## config.mk

```make
export PLATFORM = ihp-sg13g2
export DESIGN_NAME = ay_bus_seq
export DESIGN_NICKNAME = d
export VERILOG_FILES = /design/src/rtl/ay_bus_seq.sv
export SDC_FILE = /design/constraint.sdc
export NUM_CORES = 1
export LEC_CHECK = 0
export ABC_CLOCK_PERIOD_IN_PS = 4300
export BUFFER_PORTS_ARGS = -buffer_cell sg13g2_buf_2
export CORE_MARGIN = 20
export CORE_UTILIZATION = 57
export CTS_CLUSTER_DIAMETER = 100
export DETAILED_ROUTE_END_ITERATION = 10
export PLACE_DENSITY = 0.87
export SYNTH_ARGS = -nofsm -noshare
export SYNTH_HDL_FRONTEND = slang
export SYNTH_SLANG_ARGS = --single-unit
```

## constraint.sdc

```tcl
create_clock -name clk -period 4.3 [get_ports clk]
set_input_delay 0.215 -clock clk [delete_from_list [all_inputs] [get_ports clk]]
set_output_delay 0.215 -clock clk [all_outputs]
set_load 0.03 [all_outputs]
```

## src/rtl/ay_bus_seq.sv

```systemverilog
// ay_bus_seq: multi-chip AY-3-8910/YM2149 bus sequencer.
// Turns one host request (chip, register, data, op) into a timed
// BDIR/BC1/BC2 command sequence (latch address, then write or read), with a
// per-chip latched-register cache that skips redundant address phases.
//
// Ports:
//   clk, rst_n           clock, async active-low reset
//   req, op, chip,       host request; accepted when req=1 and busy=0
//   reg_num, wdata       (op: 00 write, 01 read, 10/11 latch-only)
//   cache_clr            synchronous invalidate of all cache entries
//   bdir, bc1, bc2       per-chip AY bus control (bc2 tied high)
//   da_out, da_oe, da_in shared DA bus drive / enable / read value
//   rd_data              captured read data
//   busy, done, err      status; err qualifies done for a bad chip index
module ay_bus_seq #(
   parameter int unsigned NCHIP     = 2,
   parameter int unsigned LATCH_CYC = 2,
   parameter int unsigned WRITE_CYC = 3,
   parameter int unsigned READ_CYC  = 3,
   parameter int unsigned GAP_CYC   = 1,
   parameter int unsigned CACHE_EN  = 1
) (
   input  logic             clk,
   input  logic             rst_n,
   input  logic             req,
   input  logic [1:0]       op,
   input  logic [1:0]       chip,
   input  logic [3:0]       reg_num,
   input  logic [7:0]       wdata,
   input  logic             cache_clr,
   output logic [NCHIP-1:0] bdir,
   output logic [NCHIP-1:0] bc1,
   output logic             bc2,
   output logic [7:0]       da_out,
   output logic             da_oe,
   input  logic [7:0]       da_in,
   output logic [7:0]       rd_data,
   output logic             busy,
   output logic             done,
   output logic             err
);

   localparam int unsigned CW = 4;

   localparam logic [2:0] S_IDLE  = 3'd0;
   localparam logic [2:0] S_LATCH = 3'd1;
   localparam logic [2:0] S_GAP_A = 3'd2;
   localparam logic [2:0] S_WRITE = 3'd3;
   localparam logic [2:0] S_READ  = 3'd4;
   localparam logic [2:0] S_GAP_B = 3'd5;
   localparam logic [2:0] S_DONE  = 3'd6;

   localparam logic [1:0] OP_WR = 2'b00;
   localparam logic [1:0] OP_RD = 2'b01;

   localparam logic [CW-1:0] LATCH_LD = CW'(LATCH_CYC - 1);
   localparam logic [CW-1:0] WRITE_LD = CW'(WRITE_CYC - 1);
   localparam logic [CW-1:0] READ_LD  = CW'(READ_CYC - 1);
   localparam logic [CW-1:0] GAP_LD   = CW'(GAP_CYC - 1);

   logic [2:0]       state, state_n;
   logic [CW-1:0]    cnt, cnt_n;
   logic [1:0]       op_q, chip_q;
   logic [3:0]       reg_q;
   logic [7:0]       wdata_q;
   logic [1:0]       op_n, chip_n;
   logic [3:0]       reg_n;
   logic [7:0]       wdata_n;
   logic [3:0]       cache_vld;
   logic [3:0][3:0]  cache_tag;
   logic             accept, bad_chip, hit, last;
   logic [3:0]       sel_oh;
   logic [NCHIP-1:0] bdir_n, bc1_n;
   logic [7:0]       da_out_n;
   logic             da_oe_n, busy_n, done_n, err_n;

   assign bc2      = 1'b1;
   assign accept   = req && (state == S_IDLE);
   assign bad_chip = 32'(chip) >= NCHIP;
   assign last     = (cnt == '0);
   // A clear coinciding with the accept makes the entry look invalid.
   assign hit      = (CACHE_EN != 0) && !cache_clr && cache_vld[chip] &&
                     (cache_tag[chip] == reg_num) && ((op == OP_WR) || (op == OP_RD));

   // Next-state and phase counter.
   always_comb begin
      state_n = state;
      cnt_n   = cnt;
      case (state)
         S_IDLE: begin
            if (accept) begin
               if (bad_chip) begin
                  state_n = S_DONE;
               end else if (hit) begin
                  state_n = (op == OP_WR) ? S_WRITE : S_READ;
                  cnt_n   = (op == OP_WR) ? WRITE_LD : READ_LD;
               end else begin
                  state_n = S_LATCH;
                  cnt_n   = LATCH_LD;
               end
            end
         end
         S_LATCH: begin
            if (last) begin
               state_n = S_GAP_A;
               cnt_n   = GAP_LD;
            end else begin
               cnt_n = cnt - CW'(1);
            end
         end
         S_GAP_A: begin
            if (last) begin
               if (op_q == OP_WR) begin
                  state_n = S_WRITE;
                  cnt_n   = WRITE_LD;
               end else if (op_q == OP_RD) begin
                  state_n = S_READ;
                  cnt_n   = READ_LD;
               end else begin
                  state_n = S_DONE;
               end
            end else begin
               cnt_n = cnt - CW'(1);
            end
         end
         S_WRITE: begin
            if (last) begin
               state_n = S_GAP_B;
               cnt_n   = GAP_LD;
            end else begin
               cnt_n = cnt - CW'(1);
            end
         end
         S_GAP_B: begin
            if (last) state_n = S_DONE;
            else      cnt_n   = cnt - CW'(1);
         end
         S_READ: begin
            if (last) state_n = S_DONE;
            else      cnt_n   = cnt - CW'(1);
         end
         S_DONE:  state_n = S_IDLE;
         default: state_n = S_IDLE;
      endcase
   end

   // Next output values, decoded from the state being entered.
   always_comb begin
      op_n     = accept ? op      : op_q;
      chip_n   = accept ? chip    : chip_q;
      reg_n    = accept ? reg_num : reg_q;
      wdata_n  = accept ? wdata   : wdata_q;
      sel_oh   = 4'b0001 << chip_n;
      bdir_n   = '0;
      bc1_n    = '0;
      da_out_n = da_out;
      da_oe_n  = da_oe;
      busy_n   = (state_n != S_IDLE);
      done_n   = (state_n == S_DONE);
      err_n    = 1'b0;
      case (state_n)
         S_LATCH: begin
            bdir_n   = sel_oh[NCHIP-1:0];
            bc1_n    = sel_oh[NCHIP-1:0];
            da_out_n = {4'h0, reg_n};
            da_oe_n  = 1'b1;
         end
         S_WRITE: begin
            bdir_n   = sel_oh[NCHIP-1:0];
            da_out_n = wdata_n;
            da_oe_n  = 1'b1;
         end
         S_READ: begin
            bc1_n   = sel_oh[NCHIP-1:0];
            da_oe_n = 1'b0;
         end
         S_DONE: begin
            da_oe_n = 1'b0;
            err_n   = err | (accept & bad_chip);
         end
         S_IDLE:  da_oe_n = 1'b0;
         default: ; // gap phases hold the DA bus
      endcase
   end

   // State, request capture and registered outputs.
   always_ff @(posedge clk or negedge rst_n) begin
      if (!rst_n) begin
         state   <= S_IDLE;
         cnt     <= '0;
         op_q    <= '0;
         chip_q  <= '0;
         reg_q   <= '0;
         wdata_q <= '0;
         bdir    <= '0;
         bc1     <= '0;
         da_out  <= '0;
         da_oe   <= 1'b0;
         busy    <= 1'b0;
         done    <= 1'b0;
         err     <= 1'b0;
         rd_data <= '0;
      end else begin
         state   <= state_n;
         cnt     <= cnt_n;
         op_q    <= op_n;
         chip_q  <= chip_n;
         reg_q   <= reg_n;
         wdata_q <= wdata_n;
         bdir    <= bdir_n;
         bc1     <= bc1_n;
         da_out  <= da_out_n;
         da_oe   <= da_oe_n;
         busy    <= busy_n;
         done    <= done_n;
         err     <= err_n;
         if ((state == S_READ) && last) rd_data <= da_in;
      end
   end

   // Latched-register cache; the LATCH-exit write overrides a same-cycle clear.
   always_ff @(posedge clk or negedge rst_n) begin
      if (!rst_n) begin
         cache_vld <= '0;
         cache_tag <= '0;
      end else begin
         if (cache_clr) cache_vld <= '0;
         if ((state == S_LATCH) && last) begin
            cache_vld[chip_q] <= 1'b1;
            cache_tag[chip_q] <= reg_q;
         end
      end
   end

endmodule
```

Word level (Yosys, flattened, before mapping). Cells that the tools add are included.

$add $sub $neg: 1. $lt $le $gt $ge: 4. Multipliers: 0. Shift-type cells: 1. Equality and inequality tests: 16. Bitwise gates (word level): 3. Div/mod/pow operators: 0. Muxes and demuxes: 39. Reductions and logical operators: 24.

Operator list (count): 4-bit two-way mux (12); 3-bit two-way mux (9); 16-bit bitwise mux (1); 4-bit case mux with 4 select lines (1); 8-bit case mux with 2 select lines (1); 3-bit case mux with 5 select lines (1); 3-bit equality test, second input constant (4); 2-bit two-way mux (5); 3-bit by 2-bit equality test with 1-bit output, second input constant (3); 4-bit binary-select mux with 2-bit select (1); 4-bit demux with 2-bit select (1); 8-bit two-way mux (1); 2-bit OR reduction (4); 1-bit logical AND (7); 3-bit by 1-bit equality test with 1-bit output, second input constant (2); 3-bit zero test (2); 2-bit by 3-bit less-than comparator with 1-bit output, second input constant (2); 2-bit inequality test, second input constant (3); 5-bit AND reduction (1); 2-bit by 1-bit equality test with 1-bit output, second input constant (2); 4-bit equality test (1); 2-bit zero test (2); 4-bit zero test (1); 4-bit inequality test, second input constant (1); 17 further kinds (20).

Output and inout port bits: 25. Bits in registers: 67. Memories: 0. Bits in latches: 0. ROM bits: 0. Bits in writable memories: 0.

Longest topological paths before layout. Gate-level depths: netlist (run 1).

Depth after elaboration: 12. Depth in mapped cells: 11.

Worst setup path before layout (run 1). Ideal clock, no wire load.

Path type: input-to-reg. Start point: input port chip[0]. End point: register bc1[0]. Path buffers: 0. Data required time: 4.161 ns. Stages: 8. Arrival: 1.403 ns. Slack: 2.758 ns. Path through: mux4_1 xor2_1 or4_1 a21oi_2 a21oi_2 nor2_2 mux2_2 nor4_1.

Longest elaborated chain between the ends: 12. Elaborated cells between the ends (all ways): 19. Those cells by class: order compare (1); eq/ne (3); shift (1); mux (10); reduce/logical (4).

RTL lines: start, declared (RTL line 27) `input logic [1:0] chip,`; 4-bit binary-select mux with 2-bit select / 1-bit binary-select mux with 2-bit select (equally long branches) (RTL line 83, 82); 4-bit two-way mux (implied by the code) / 1-bit two-way mux (equally long branches) (RTL line 83, 82); 4-bit equality test / 1-bit logical AND (equally long branches) (RTL line 83, 82); 1-bit logical AND (RTL line 82) `assign hit = (CACHE_EN != 0) && !cache_clr && cache_vld[chip] &&`; 1-bit logical AND (RTL line 83) `(cache_tag[chip] == reg_num) && ((op == OP_WR) || (op == OP_RD));`; 3-bit two-way mux (RTL line 94) `end else if (hit) begin`; 3-bit two-way mux (RTL line 92) `if (bad_chip) begin`; 3-bit two-way mux (RTL line 91) `if (accept) begin`; 3-bit case mux with 5 select lines (RTL line 89) `case (state)`; 3-bit equality test / 3-bit by 1-bit equality test with 1-bit output (equally long branches) (RTL line 161) `case (state_n)`; 2-bit OR reduction (no source line); 2-bit two-way mux (*) (RTL line 161); named net bc1_n[0] (RTL line 73) `logic [NCHIP-1:0] bdir_n, bc1_n;`; end signal, assigned (RTL line 211) `bc1 <= bc1_n;`; end, declared (RTL line 32) `output logic [NCHIP-1:0] bc1,`.

Mark *: on every way through the listed nets, which the timed path passes. The rest lies on a longest branch. The select of a mux whose other input is x is not followed. A chain may end at the register's enable or synchronous reset.

Final worst setup path (run 1).
Start point: register cache_tag[12] (netlist name). End point: register da_out[4].

Longest elaborated chain between the ends: 11. Elaborated cells between the ends (all ways): 13. Those cells by class: eq/ne (3); mux (7); reduce/logical (3).

RTL lines: start, declared (RTL line 70) `logic [3:0][3:0] cache_tag;`; start signal, assigned by index (RTL line 230) `cache_tag[chip_q] <= reg_q;`; 4-bit binary-select mux with 2-bit select (*) (RTL line 83); 4-bit two-way mux (implied by the code) (*) (RTL line 83); 4-bit equality test (*) (RTL line 83); 1-bit logical AND (*) (RTL line 82); 1-bit logical AND (*) (RTL line 83); 3-bit two-way mux (*) (RTL line 94); 3-bit two-way mux (*) (RTL line 92); 3-bit two-way mux (*) (RTL line 91); 3-bit case mux with 5 select lines (*) (RTL line 89); 3-bit by 2-bit equality test with 1-bit output / 3-bit by 1-bit equality test with 1-bit output (equally long branches) (RTL line 161); 8-bit case mux with 2 select lines / 2-bit nonzero test (equally long branches); end signal, assigned (RTL line 212) `da_out <= da_out_n;`; end, declared (RTL line 34) `output logic [7:0] da_out,`.

Every way passes the cells marked *; elsewhere a longest branch is shown, timed or not. The select of a mux whose other input is x is not followed.

==> key figures, run 1 <==
Status
  – Status: finished with violations
  – Failing checks: fanout limit

Worst setup path
  – Worst path max stage delay: about 0.4 ns
  – Max stage delay cell, worst path: o21ai_1
  – Nature of the critical path endpoint: flip-flop
  – Worst Path Max Fanout: 8
  – CP Cell Sequence: mux4_1 > xor2_1 > or4_1 > a21oi_2 > a21oi_2 > o21ai_1 > buf_1 > nand2_1 > o21ai_1
  – Crit path DAT: between 2 and 2.5 ns
  – Crit Path Class: flip-flop to flip-flop
  – Worst setup SP type: flip-flop
  – Required time of the critical path: ~4.5 ns

STA
  – Post-Route Hold Slack: roughly 0.044 ns
  – Hold Fails Final Rpt: 0
  – Fmax: about 520 MHz
  – Final setup viols: 0
  – Slew @ Worst Pin: 0.5354 ns
  – Final Max Tran Viols: 0
  – RSZ-0062 raised after global routing: no
  – Min cycle time layout: roughly 1.9 ns
  – Setup Skew: 0.002539 ns
  – Max-fanout violation count: 1
  – Final TNS setup: 0 ns
  – Tcrit/Tclk final: between 40% and 50%
  – PnR worst setup slack: roughly 2.4 ns
  – Slew margin rel.: about four fifths

Synth
  – Yosys Warn Count: 1
  – Syn Inst Count: 263
  – Post-synthesis cell type count: 40
  – Yosys reg bits: 67
  – Area leader, netlist: dfrbpq_1
  – Seq/Total Area, Yosys: around 57%
  – Top cells by area, synth: dfrbpq_1 (57%), mux2_1 (16%), o21ai_1 (2.7%)
  – Yosys top cell area share: between 50% and 60%
  – Net count after synthesis: ~290
  – Netlist Area Pre-Place: just under 0.006 mm2
  – Syn Area/Cell: between 20 and 25 um2

Clock tree
  – CTS Buffer Depth: 2
  – CTS tree: built
  – Clock latency on the worst-skew pair: between 0.3 and 0.4 ns
  – Post-CTS Repair Setup Buffers: 0
  – Total clock sinks: 67
  – CTS Hold Buffers Added: 0
  – Post-CTS sizing: 0
  – CTS Buf Count: 17
  – Root buffer cell: buf_4
  – # H-tree levels: 4
  – Clock transition at path regs: 0.03 ns

Routing
  – Final WL: 9.867 mm
  – Post-route ant nets: 0
  – DR WL Metal3: around 4.7 mm
  – WL Metal2: 5.054 mm
  – Iter 0 DRT Violations: ~160
  – DRC Markers: 0
  – DR vias/cell: about 6.3
  – Vias: between 2k and 2.5k
  – Metal4 wire length: about 140 um
  – Total iterations of the first detailed-routing run: 4
  – DR WL/cell: ~28 um

Die
  – Row count: 25
  – I/O pin count: 53
  – Die area: 0.01975 mm2
  – Taps Inserted: 0
  – Core Box Area: around 0.0095 mm2
  – Die Ht: between 100 and 150 um
  – Initial Util: about three fifths
  – Die width: roughly 140 um

Final layout
  – Fillers: about 430
  – Most common cell after layout, fill and taps aside: dfrbpq_1
  – Register area: ~0.0033 mm2
  – Area Growth Syn to Fin: 15.33%
  – Most frequent cells in the layout: dfrbpq_1 (67), mux2_1 (51), buf_2 (51), buf_1 (20), inv_1 (19)
  – Area of the multi-input gates: ~0.0022 mm2
  – Post-Route Utilization: a little over two thirds
  – Nets: 370
  – Share of layout cells above drive strength 1: 23.80%
  – Diode count: 0

Flow run
  – Max-cap viol count: 0

Global routing
  – Vias in the first global route: roughly 2.3k
  – Global-route usage over all layers: under 10%
  – Initial antenna violation count: 0
  – Overflow after GRT: 0
  – First-pass GRT wire length: 15.16 mm
  – Largest net degree at the start of global routing: 17

Worst hold path
  – Hold crit path type: primary input to flip-flop

Power
  – PnR Total Power: 2.585 mW
  – Pwr Density: 388.9 mW/mm2
  – Maximum VDD drop: around 2800 uV
  – Leak Pwr: 222.8 nW

Place
  – DP Worst Slack: ~2.2 ns
  – Gpl congestion: 0.5254
  – HPWL Detailed: between 7 and 8 mm
  – Count of input and output buffers: slightly above 50
-- final timing paths --
kind                                            from                  endpoint  slack, ns  cells after the start
min in group asynchronous                      rst_n             err$_DFF_PN0_       0.08                      1
min reg2reg                    da_out[7]$_DFFE_PN0P_     da_out[7]$_DFFE_PN0P_       0.29                      2
max                        cache_tag[12]$_DFFE_PN0P_     da_out[4]$_DFFE_PN0P_       2.37                      9
max reg2reg                cache_tag[12]$_DFFE_PN0P_     da_out[4]$_DFFE_PN0P_       2.37                      9
min                                        cache_clr    cache_vld[1]$_DFF_PN0_       0.04                      2
max in group asynchronous                      rst_n  cache_tag[0]$_DFFE_PN0P_       3.27                      5
-- per-stage QoR --
step / instances / instance area [um2]
3_5_place_dp: 323 / 6183
4_1_cts: 353 / 6646
5_1_grt: 353 / 6646
3_3_place_gp: 323 / 6183
2_1_floorplan: 263 / 5763
6_report: 353 / 6646
-- per-layer routing --
layer,vias to the layer above,GRT usage (%),part of all wire [%]
Metal2,1032,17.36,51
Metal1,1156,-,-
Metal5,-,0,0
Metal3,36,11.52,47
Metal4,0,0,1.4
-- synthesized netlist by cell type (all sizes together) --
master and n:
mux4 1, and3 1, or3 1, a22oi 3
inv 9, a221oi 3, nor3 11, nor2 14
xor2 1, nand3 7, mux2 53, o21ai 17
a21oi 10, nand2 13, or2 2, buf 11
dfrbpq 67, nand4 1, a21o 7, and2 6
nor2b 6, nor4 2, nand3b 1, or4 2
xnor2 6, nand2b 7, tiehi 1
-- critical path, delay by kind of cell (launching register included) --
family,cells,cell delay (ns)
DFF,1,0.19
and+or+nand+nor,2,0.33
muxes,1,0.21
buffers and inverters,1,0.25
AOI/OAI and AO/OA,4,0.71
xor gates and xnor gates,1,0.10
-- flip-flops by register name, indices dropped and copies added, names as in the netlist, 2 cells and up --
register and cells:
cache_tag 16, da_out 8, rd_data 8, wdata_q 8, cache_vld 4, cnt 4, reg_q 4, state 3
bc1 2, bdir 2, chip_q 2, op_q 2
-- area by class of cell --
cell class | count | share of cell area, %
multi-input cells | 175 | 33.42
clock buffers | 17 | 5.897
tie cells | 1 | 0.1092
clock inverters | 13 | 1.065
flip-flops and latches | 67 | 49.39
inverters | 9 | 0.9828
repair buffers | 71 | 9.146
-- kinds of logic (layout without fill, tap and decap cells) --
family | Yosys count | count (layout) | share of synthesized area (%)
AOI/OAI and AO/OA | 40 | 40 | 7.523
xor gates and xnor gates | 7 | 7 | 1.763
buffers and inverters | 20 | 110 | 4.377
DFF | 67 | 67 | 56.96
muxes | 54 | 54 | 17.41
other | 1 | 1 | 0.1259
and+or+nand+nor | 74 | 74 | 11.84
-- power by group --
part	switching, mW	internal, mW
clock network	0.175	0.289
registers	0.108	1.22
logic	0.424	0.371
total	0.707	1.88
No activity file was read; power rests on OpenSTA's default activity.
==> inputs of run 2 (changes only) <==
Settings changed: ABC_CLOCK_PERIOD_IN_PS 4300 to 1550, CORE_UTILIZATION 57 to 51, PLACE_DENSITY 0.87 to 0.83.
Clock period 4.3 ns to 1.55 ns, I/O delays scaled along.
==> key figures, run 2 (synthesis gave the netlist of run 1 again) <==
Clock tree
  – CTS Buf Count: 17
  – # H-tree levels: 4
  – Clock latency on the worst-skew pair: around 0.34 ns
  – CTS Buffer Depth: 2
  – Total clock sinks: 67
  – CTS tree: built
  – Root buffer cell: buf_4
  – Clock transition at path regs: 0.03 ns

Worst setup path
  – Worst r2r path cells: 8
  – RR Endpoint: cnt[0]$_DFFE_PN0P_
  – Worst setup SP type: flip-flop
  – R2r setup slk: -0.003 ns
  – Nature of the critical path endpoint: flip-flop
  – Worst Path Max Fanout: 4
  – Crit Path Class: flip-flop to flip-flop
  – Required time of the critical path: between 1.5 and 2 ns
  – Reg-to-reg critical path startpoint: cache_tag[8]$_DFFE_PN0P_
  – Crit path DAT: between 1.5 and 2 ns

Global routing
  – Initial antenna violation count: 0
  – Vias in the first global route: 2546
  – Largest net degree at the start of global routing: 17
  – First-pass GRT wire length: between 15 and 20 mm
  – Overflow after GRT: 0
  – Global-route usage over all layers: under 10%

Die
  – Die Ht: ~150 um
  – Row count: 27
  – Core Box Area: approximately 0.011 mm2
  – Taps Inserted: 0
  – Die area: between 0.02 and 0.025 mm2
  – Initial Util: 53.23%
  – I/O pin count: 53
  – Die width: about 150 um

Power
  – Clock power share: ~17%
  – Leak Pwr: 276.9 nW
  – P_int: 5.559 mW
  – Maximum VDD drop: around 16000 uV
  – Seq pwr share: between 40% and 50%
  – Switching Fraction: ~27%
  – Pwr Density: between 1000 and 1500 mW/mm2
  – NetSw: between 2 and 2.5 mW
  – PnR Total Power: roughly 7.7 mW
  – Logic gate share of total power: 35.1%

Flow run
  – Max-cap viol count: 0

STA
  – Slew @ Worst Pin: ~0.26 ns
  – Post-Route Hold Slack: 0.02593 ns
  – Final setup viols: 1
  – Final Max Tran Viols: 0
  – Fmax: ~640 MHz
  – Setup Skew: about 0.0055 ns
  – Tcrit/Tclk final: 100.2%
  – PnR worst setup slack: -0.002859 ns
  – Max-fanout violation count: 1
  – RSZ-0062 raised after global routing: yes
  – Slew margin rel.: about nine tenths
  – Min cycle time layout: about 1.6 ns
  – Hold Fails Final Rpt: 0
  – Final TNS setup: -0.002859 ns

Final layout
  – Largest register FFs: 16
  – Share of layout cells above drive strength 1: approximately 24%
  – Post-route cell area: around 0.0073 mm2
  – Diode count: 0
  – Largest Register: cache_tag
  – Most common cell after layout, fill and taps aside: dfrbpq_1
  – Area Growth Syn to Fin: 27.46%
  – Most frequent cells in the layout: dfrbpq_1 (64), buf_2 (56), mux2_1 (51), buf_1 (41), dlygate4sd3_1 (22)
  – Nets: 422

Routing
  – Final WL: 10.59 mm
  – DR vias/cell: roughly 6
  – DR WL/cell: approximately 26 um
  – Vias: 2368
  – DRC Markers: 0
  – Post-route ant nets: 0
  – Total iterations of the first detailed-routing run: 4
  – Iter 0 DRT Violations: ~110

Worst hold path
  – Worst min-delay path endpoint: reg_q[1]$_DFF_PN0_
  – Min-Delay Path Depth: 2
  – Worst Hold Launch: reg_num[1]
  – Hold crit path type: primary input to flip-flop

Place
  – DP Area: ~0.0064 mm2
  – Count of input and output buffers: 51
  – HPWL Detailed: around 7.8 mm
  – Gpl congestion: ~0.53

Status
  – Failing checks: fanout limit, setup timing
  – Status: finished with violations
## run 2: cell types whose count changed in the layout (fill, tap and decap cells not counted), sizes merged
cell / before / now
buf: 88 / 118
dlygate4sd3: 0 / 22
## run 2: per-layer routing
metal / vias to the layer above / share of wire [%] / wire length (um) / global-route usage (%)
Metal3: 45 / 46 / 4878 / 11.83
Metal2: 1061 / 52 / 5505 / 16.68
Metal5: - / 0.14 / 15 / 0
Metal4: 3 / 1.8 / 194 / 0.1078
Metal1: 1259 / - / - / -
## run 2: worst max-delay path, cell delays in order (launching register included)
cell and delay, ns:
dfrbpq_2 0.19, mux4_1 0.20, xor2_1 0.11, or4_1 0.23, a21oi_2 0.13, a221oi_1 0.11, a21o_2 0.19, a221oi_1 0.17
a21o_1 0.10
## run 2: how the worst max path moves through the flow
stage                                         start                     to  slack (ns)  cells past startpoint
after floorplan           cache_tag[12]$_DFFE_PN0P_       bc1[0]$_DFF_PN0_        0.08                      8
after global placement                      chip[0]     cnt[2]$_DFFE_PN0P_        0.03                     11
after detailed placement                    chip[0]     cnt[2]$_DFFE_PN0P_      -0.008                     11
after CTS                  cache_tag[8]$_DFFE_PN0P_  da_out[4]$_DFFE_PN0P_       0.003                     10
after global routing       cache_tag[8]$_DFFE_PN0P_  da_out[4]$_DFFE_PN0P_       -0.10                     10
final                      cache_tag[8]$_DFFE_PN0P_     cnt[0]$_DFFE_PN0P_      -0.003                      8
## run 2: stage by stage
stage               std cells  worst slack [ns]  util, %
finish                    405         -0.002859    67.84
floorplan                 263           0.07723        -
CTS                       398          0.002930    66.78
global placement          344           0.03450    58.87
detailed placement        344         -0.008270    58.87
global route              405           -0.1008    67.84
## run 2: final cells by class
cell class	instances	area, um2
Tie cell	1	7.258
Inverter	9	72.58
Sequential cell	67	3288
Clock buffer	17	391.9
Clock inverter	13	70.76
Fill cell	487	3482
Timing Repair Buffer	123	1281
Multi-Input combinational cell	175	2234
## run 2: timing repair
item,in CTS,in global routing
setup endpoints to repair,8,16
resized for setup,3,9
endpoints found under the hold margin,28,0
setup buffers,2,7
hold buffers,22,0
pin swaps,4,4
cloned,0,0
## run 2: power by group through the flow
stage | clock network [mW] | registers (mW) | logic (mW)
floorplan | 0 | 3.83 | 1.55
CTS | 1.32 | 3.66 | 2.51
global route | 1.40 | 3.72 | 2.91
finish | 1.30 | 3.67 | 2.69
global placement | 0 | 3.67 | 2.35
detailed placement | 0 | 3.67 | 2.41
==> inputs of run 3 (changes only) <==
Settings changed: CELL_PAD_IN_SITES_DETAIL_PLACEMENT set to 1, CELL_PAD_IN_SITES_GLOBAL_PLACEMENT set to 2, CORE_UTILIZATION 51 to 36, PLACE_DENSITY 0.83 to 0.82.
==> key figures, run 3 (synthesis gave the netlist of run 1 again) <==
Status
  – Status: finished with violations
  – Failing checks: fanout limit

Power
  – Pwr Density: 1041 mW/mm2
  – Leak Pwr: between 500 and 600 nW
  – PnR Total Power: ~7.7 mW
  – Maximum VDD drop: approximately 6000 uV

STA
  – Fmax: approximately 650 MHz
  – Min cycle time layout: around 1.5 ns
  – Tcrit/Tclk final: slightly below 100%
  – Final setup viols: 0
  – Max-fanout violation count: 1
  – RSZ-0062 raised after global routing: yes
  – PnR worst setup slack: ~0.0087 ns
  – Setup Skew: around 0.0034 ns
  – Hold Fails Final Rpt: 0
  – Final Max Tran Viols: 0
  – Slew @ Worst Pin: roughly 0.28 ns
  – Post-Route Hold Slack: 0.03097 ns
  – Slew margin rel.: around nine tenths

Clock tree
  – CTS Buffer Depth: 2
  – # H-tree levels: 4
  – Root buffer cell: buf_4
  – CTS Buf Count: 17
  – CTS tree: built
  – Clock latency on the worst-skew pair: 0.33 ns
  – Total clock sinks: 67
  – Clock transition at path regs: around 0.030 ns

Worst setup path
  – Worst Path Max Fanout: 5
  – Worst r2r path cells: 8
  – Crit Path Class: flip-flop to flip-flop
  – Required time of the critical path: roughly 1.8 ns
  – Crit path DAT: around 1.8 ns
  – Most frequent CP cell: a221oi_1
  – CP Cell Sequence: mux4_1 > xor2_1 > or4_1 > a21oi_2 > a221oi_1 > a21o_2 > a221oi_1 > a21o_1
  – Worst path max stage delay: about 0.24 ns
  – Max stage delay cell, worst path: or4_1
  – Worst setup SP type: flip-flop
  – Nature of the critical path endpoint: flip-flop

Die
  – Initial Util: between 30% and 40%
  – I/O pin count: 53
  – Core Box Area: between 0.015 and 0.02 mm2
  – Die area: between 0.02 and 0.03 mm2
  – Row count: 32
  – Taps Inserted: 0
  – Die Ht: approximately 170 um
  – Die width: approximately 170 um

Place
  – DP Worst Slack: -0.04931 ns
  – Count of input and output buffers: between 50 and 60
  – HPWL Detailed: 8.511 mm
  – Gpl congestion: ~0.53

Global routing
  – Largest net degree at the start of global routing: 17
  – First-pass GRT wire length: roughly 18 mm
  – Global-route usage over all layers: ~5.7%
  – Vias in the first global route: 2715
  – Initial antenna violation count: 0
  – Overflow after GRT: 0

Worst hold path
  – Hold crit path type: primary input to flip-flop
  – Min-Delay Path Depth: 2

Routing
  – Metal4 wire length: around 34 um
  – Final WL: about 11 mm
  – Vias: ~2.4k
  – DR WL Metal3: about 5.1 mm
  – DRC Markers: 0
  – Total iterations of the first detailed-routing run: 4
  – DR vias/cell: just under 6
  – WL Metal2: between 6 and 7 mm
  – Iter 0 DRT Violations: 52
  – DR WL/cell: between 20 and 30 um
  – Post-route ant nets: 0

Final layout
  – Nets: between 400 and 500
  – Most common cell after layout, fill and taps aside: dfrbpq_1
  – Area of the multi-input gates: 0.002268 mm2
  – Most frequent cells in the layout: dfrbpq_1 (64), buf_2 (58), mux2_1 (51), buf_1 (36), buf_8 (23)
  – Diode count: 0
  – Share of layout cells above drive strength 1: between 20 and 30%
  – Largest Register: cache_tag
  – Fillers: roughly 1000
  – Area Growth Syn to Fin: 28.72%
  – Register area: ~0.0033 mm2
  – Largest register FFs: 16

Flow run
  – Max-cap viol count: 0
[run 3: power breakdown]
group / switching [mW] / internal (mW)
sequential: 0.299 / 3.38
clock: 0.508 / 0.802
combinational: 1.32 / 1.40
[run 3: metal layers]
| layer | part of all wire (%) | up-vias | track usage, % |
|---|---|---|---|
| Metal1 | - | 1255 | - |
| Metal2 | 55 | 1093 | 13.92 |
| Metal3 | 45 | 10 | 9.468 |
| Metal4 | 0.30 | 0 | 0 |
| Metal5 | 0 | - | 0 |
[run 3: final timing paths]
kind / startpoint / endpoint / slack [ns]
max in group asynchronous: rst_n / wdata_q[0]$_DFF_PN0_ / 0.75
min: reg_num[1] / reg_q[1]$_DFF_PN0_ / 0.03
min in group asynchronous: rst_n / rd_data[4]$_DFFE_PN0P_ / 0.34
max: cache_tag[12]$_DFFE_PN0P_ / cnt[0]$_DFFE_PN0P_ / 0.009
min reg2reg: da_out[6]$_DFFE_PN0P_ / da_out[6]$_DFFE_PN0P_ / 0.28
max reg2reg: cache_tag[12]$_DFFE_PN0P_ / cnt[0]$_DFFE_PN0P_ / 0.009
[run 3: critical path, delay by kind of cell (launching register included)]
kind | cells | cell delay, ns
AND/OR/NAND/NOR | 1 | 0.24
AO/OA/AOI/OAI | 5 | 0.72
multiplexers | 1 | 0.19
XOR/XNOR | 1 | 0.10
flip-flops | 1 | 0.18
[run 3: cell type report]
type / count / share of cell area, %
tie cells: 1 / 0.09785
inverters: 9 / 0.8806
repair buffers: 124 / 17.88
flip-flops and latches: 67 / 44.32
clock inverters: 13 / 0.9540
multi-input cells: 175 / 30.58
clock buffers: 17 / 5.284
[run 3: stage by stage]
step	std cells	area, um2	utilization (%)	setup TNS, ns
2_1_floorplan	263	5763	-	0
3_3_place_gp	347	6448	42.23	-0.1479
3_5_place_dp	347	6448	42.23	-0.2432
4_1_cts	402	7299	47.80	0
5_1_grt	406	7417	48.57	-1.324
6_report	406	7417	48.57	0
[run 3: repair_timing]
| item | in CTS | in global routing |
|---|---|---|
| hold endpoints to repair | 26 | 1 |
| gates resized for setup | 4 | 16 |
| endpoints found under the setup margin | 9 | 17 |
| hold buffers | 21 | 1 |
| pin swaps | 5 | 9 |
| setup buffers | 4 | 3 |
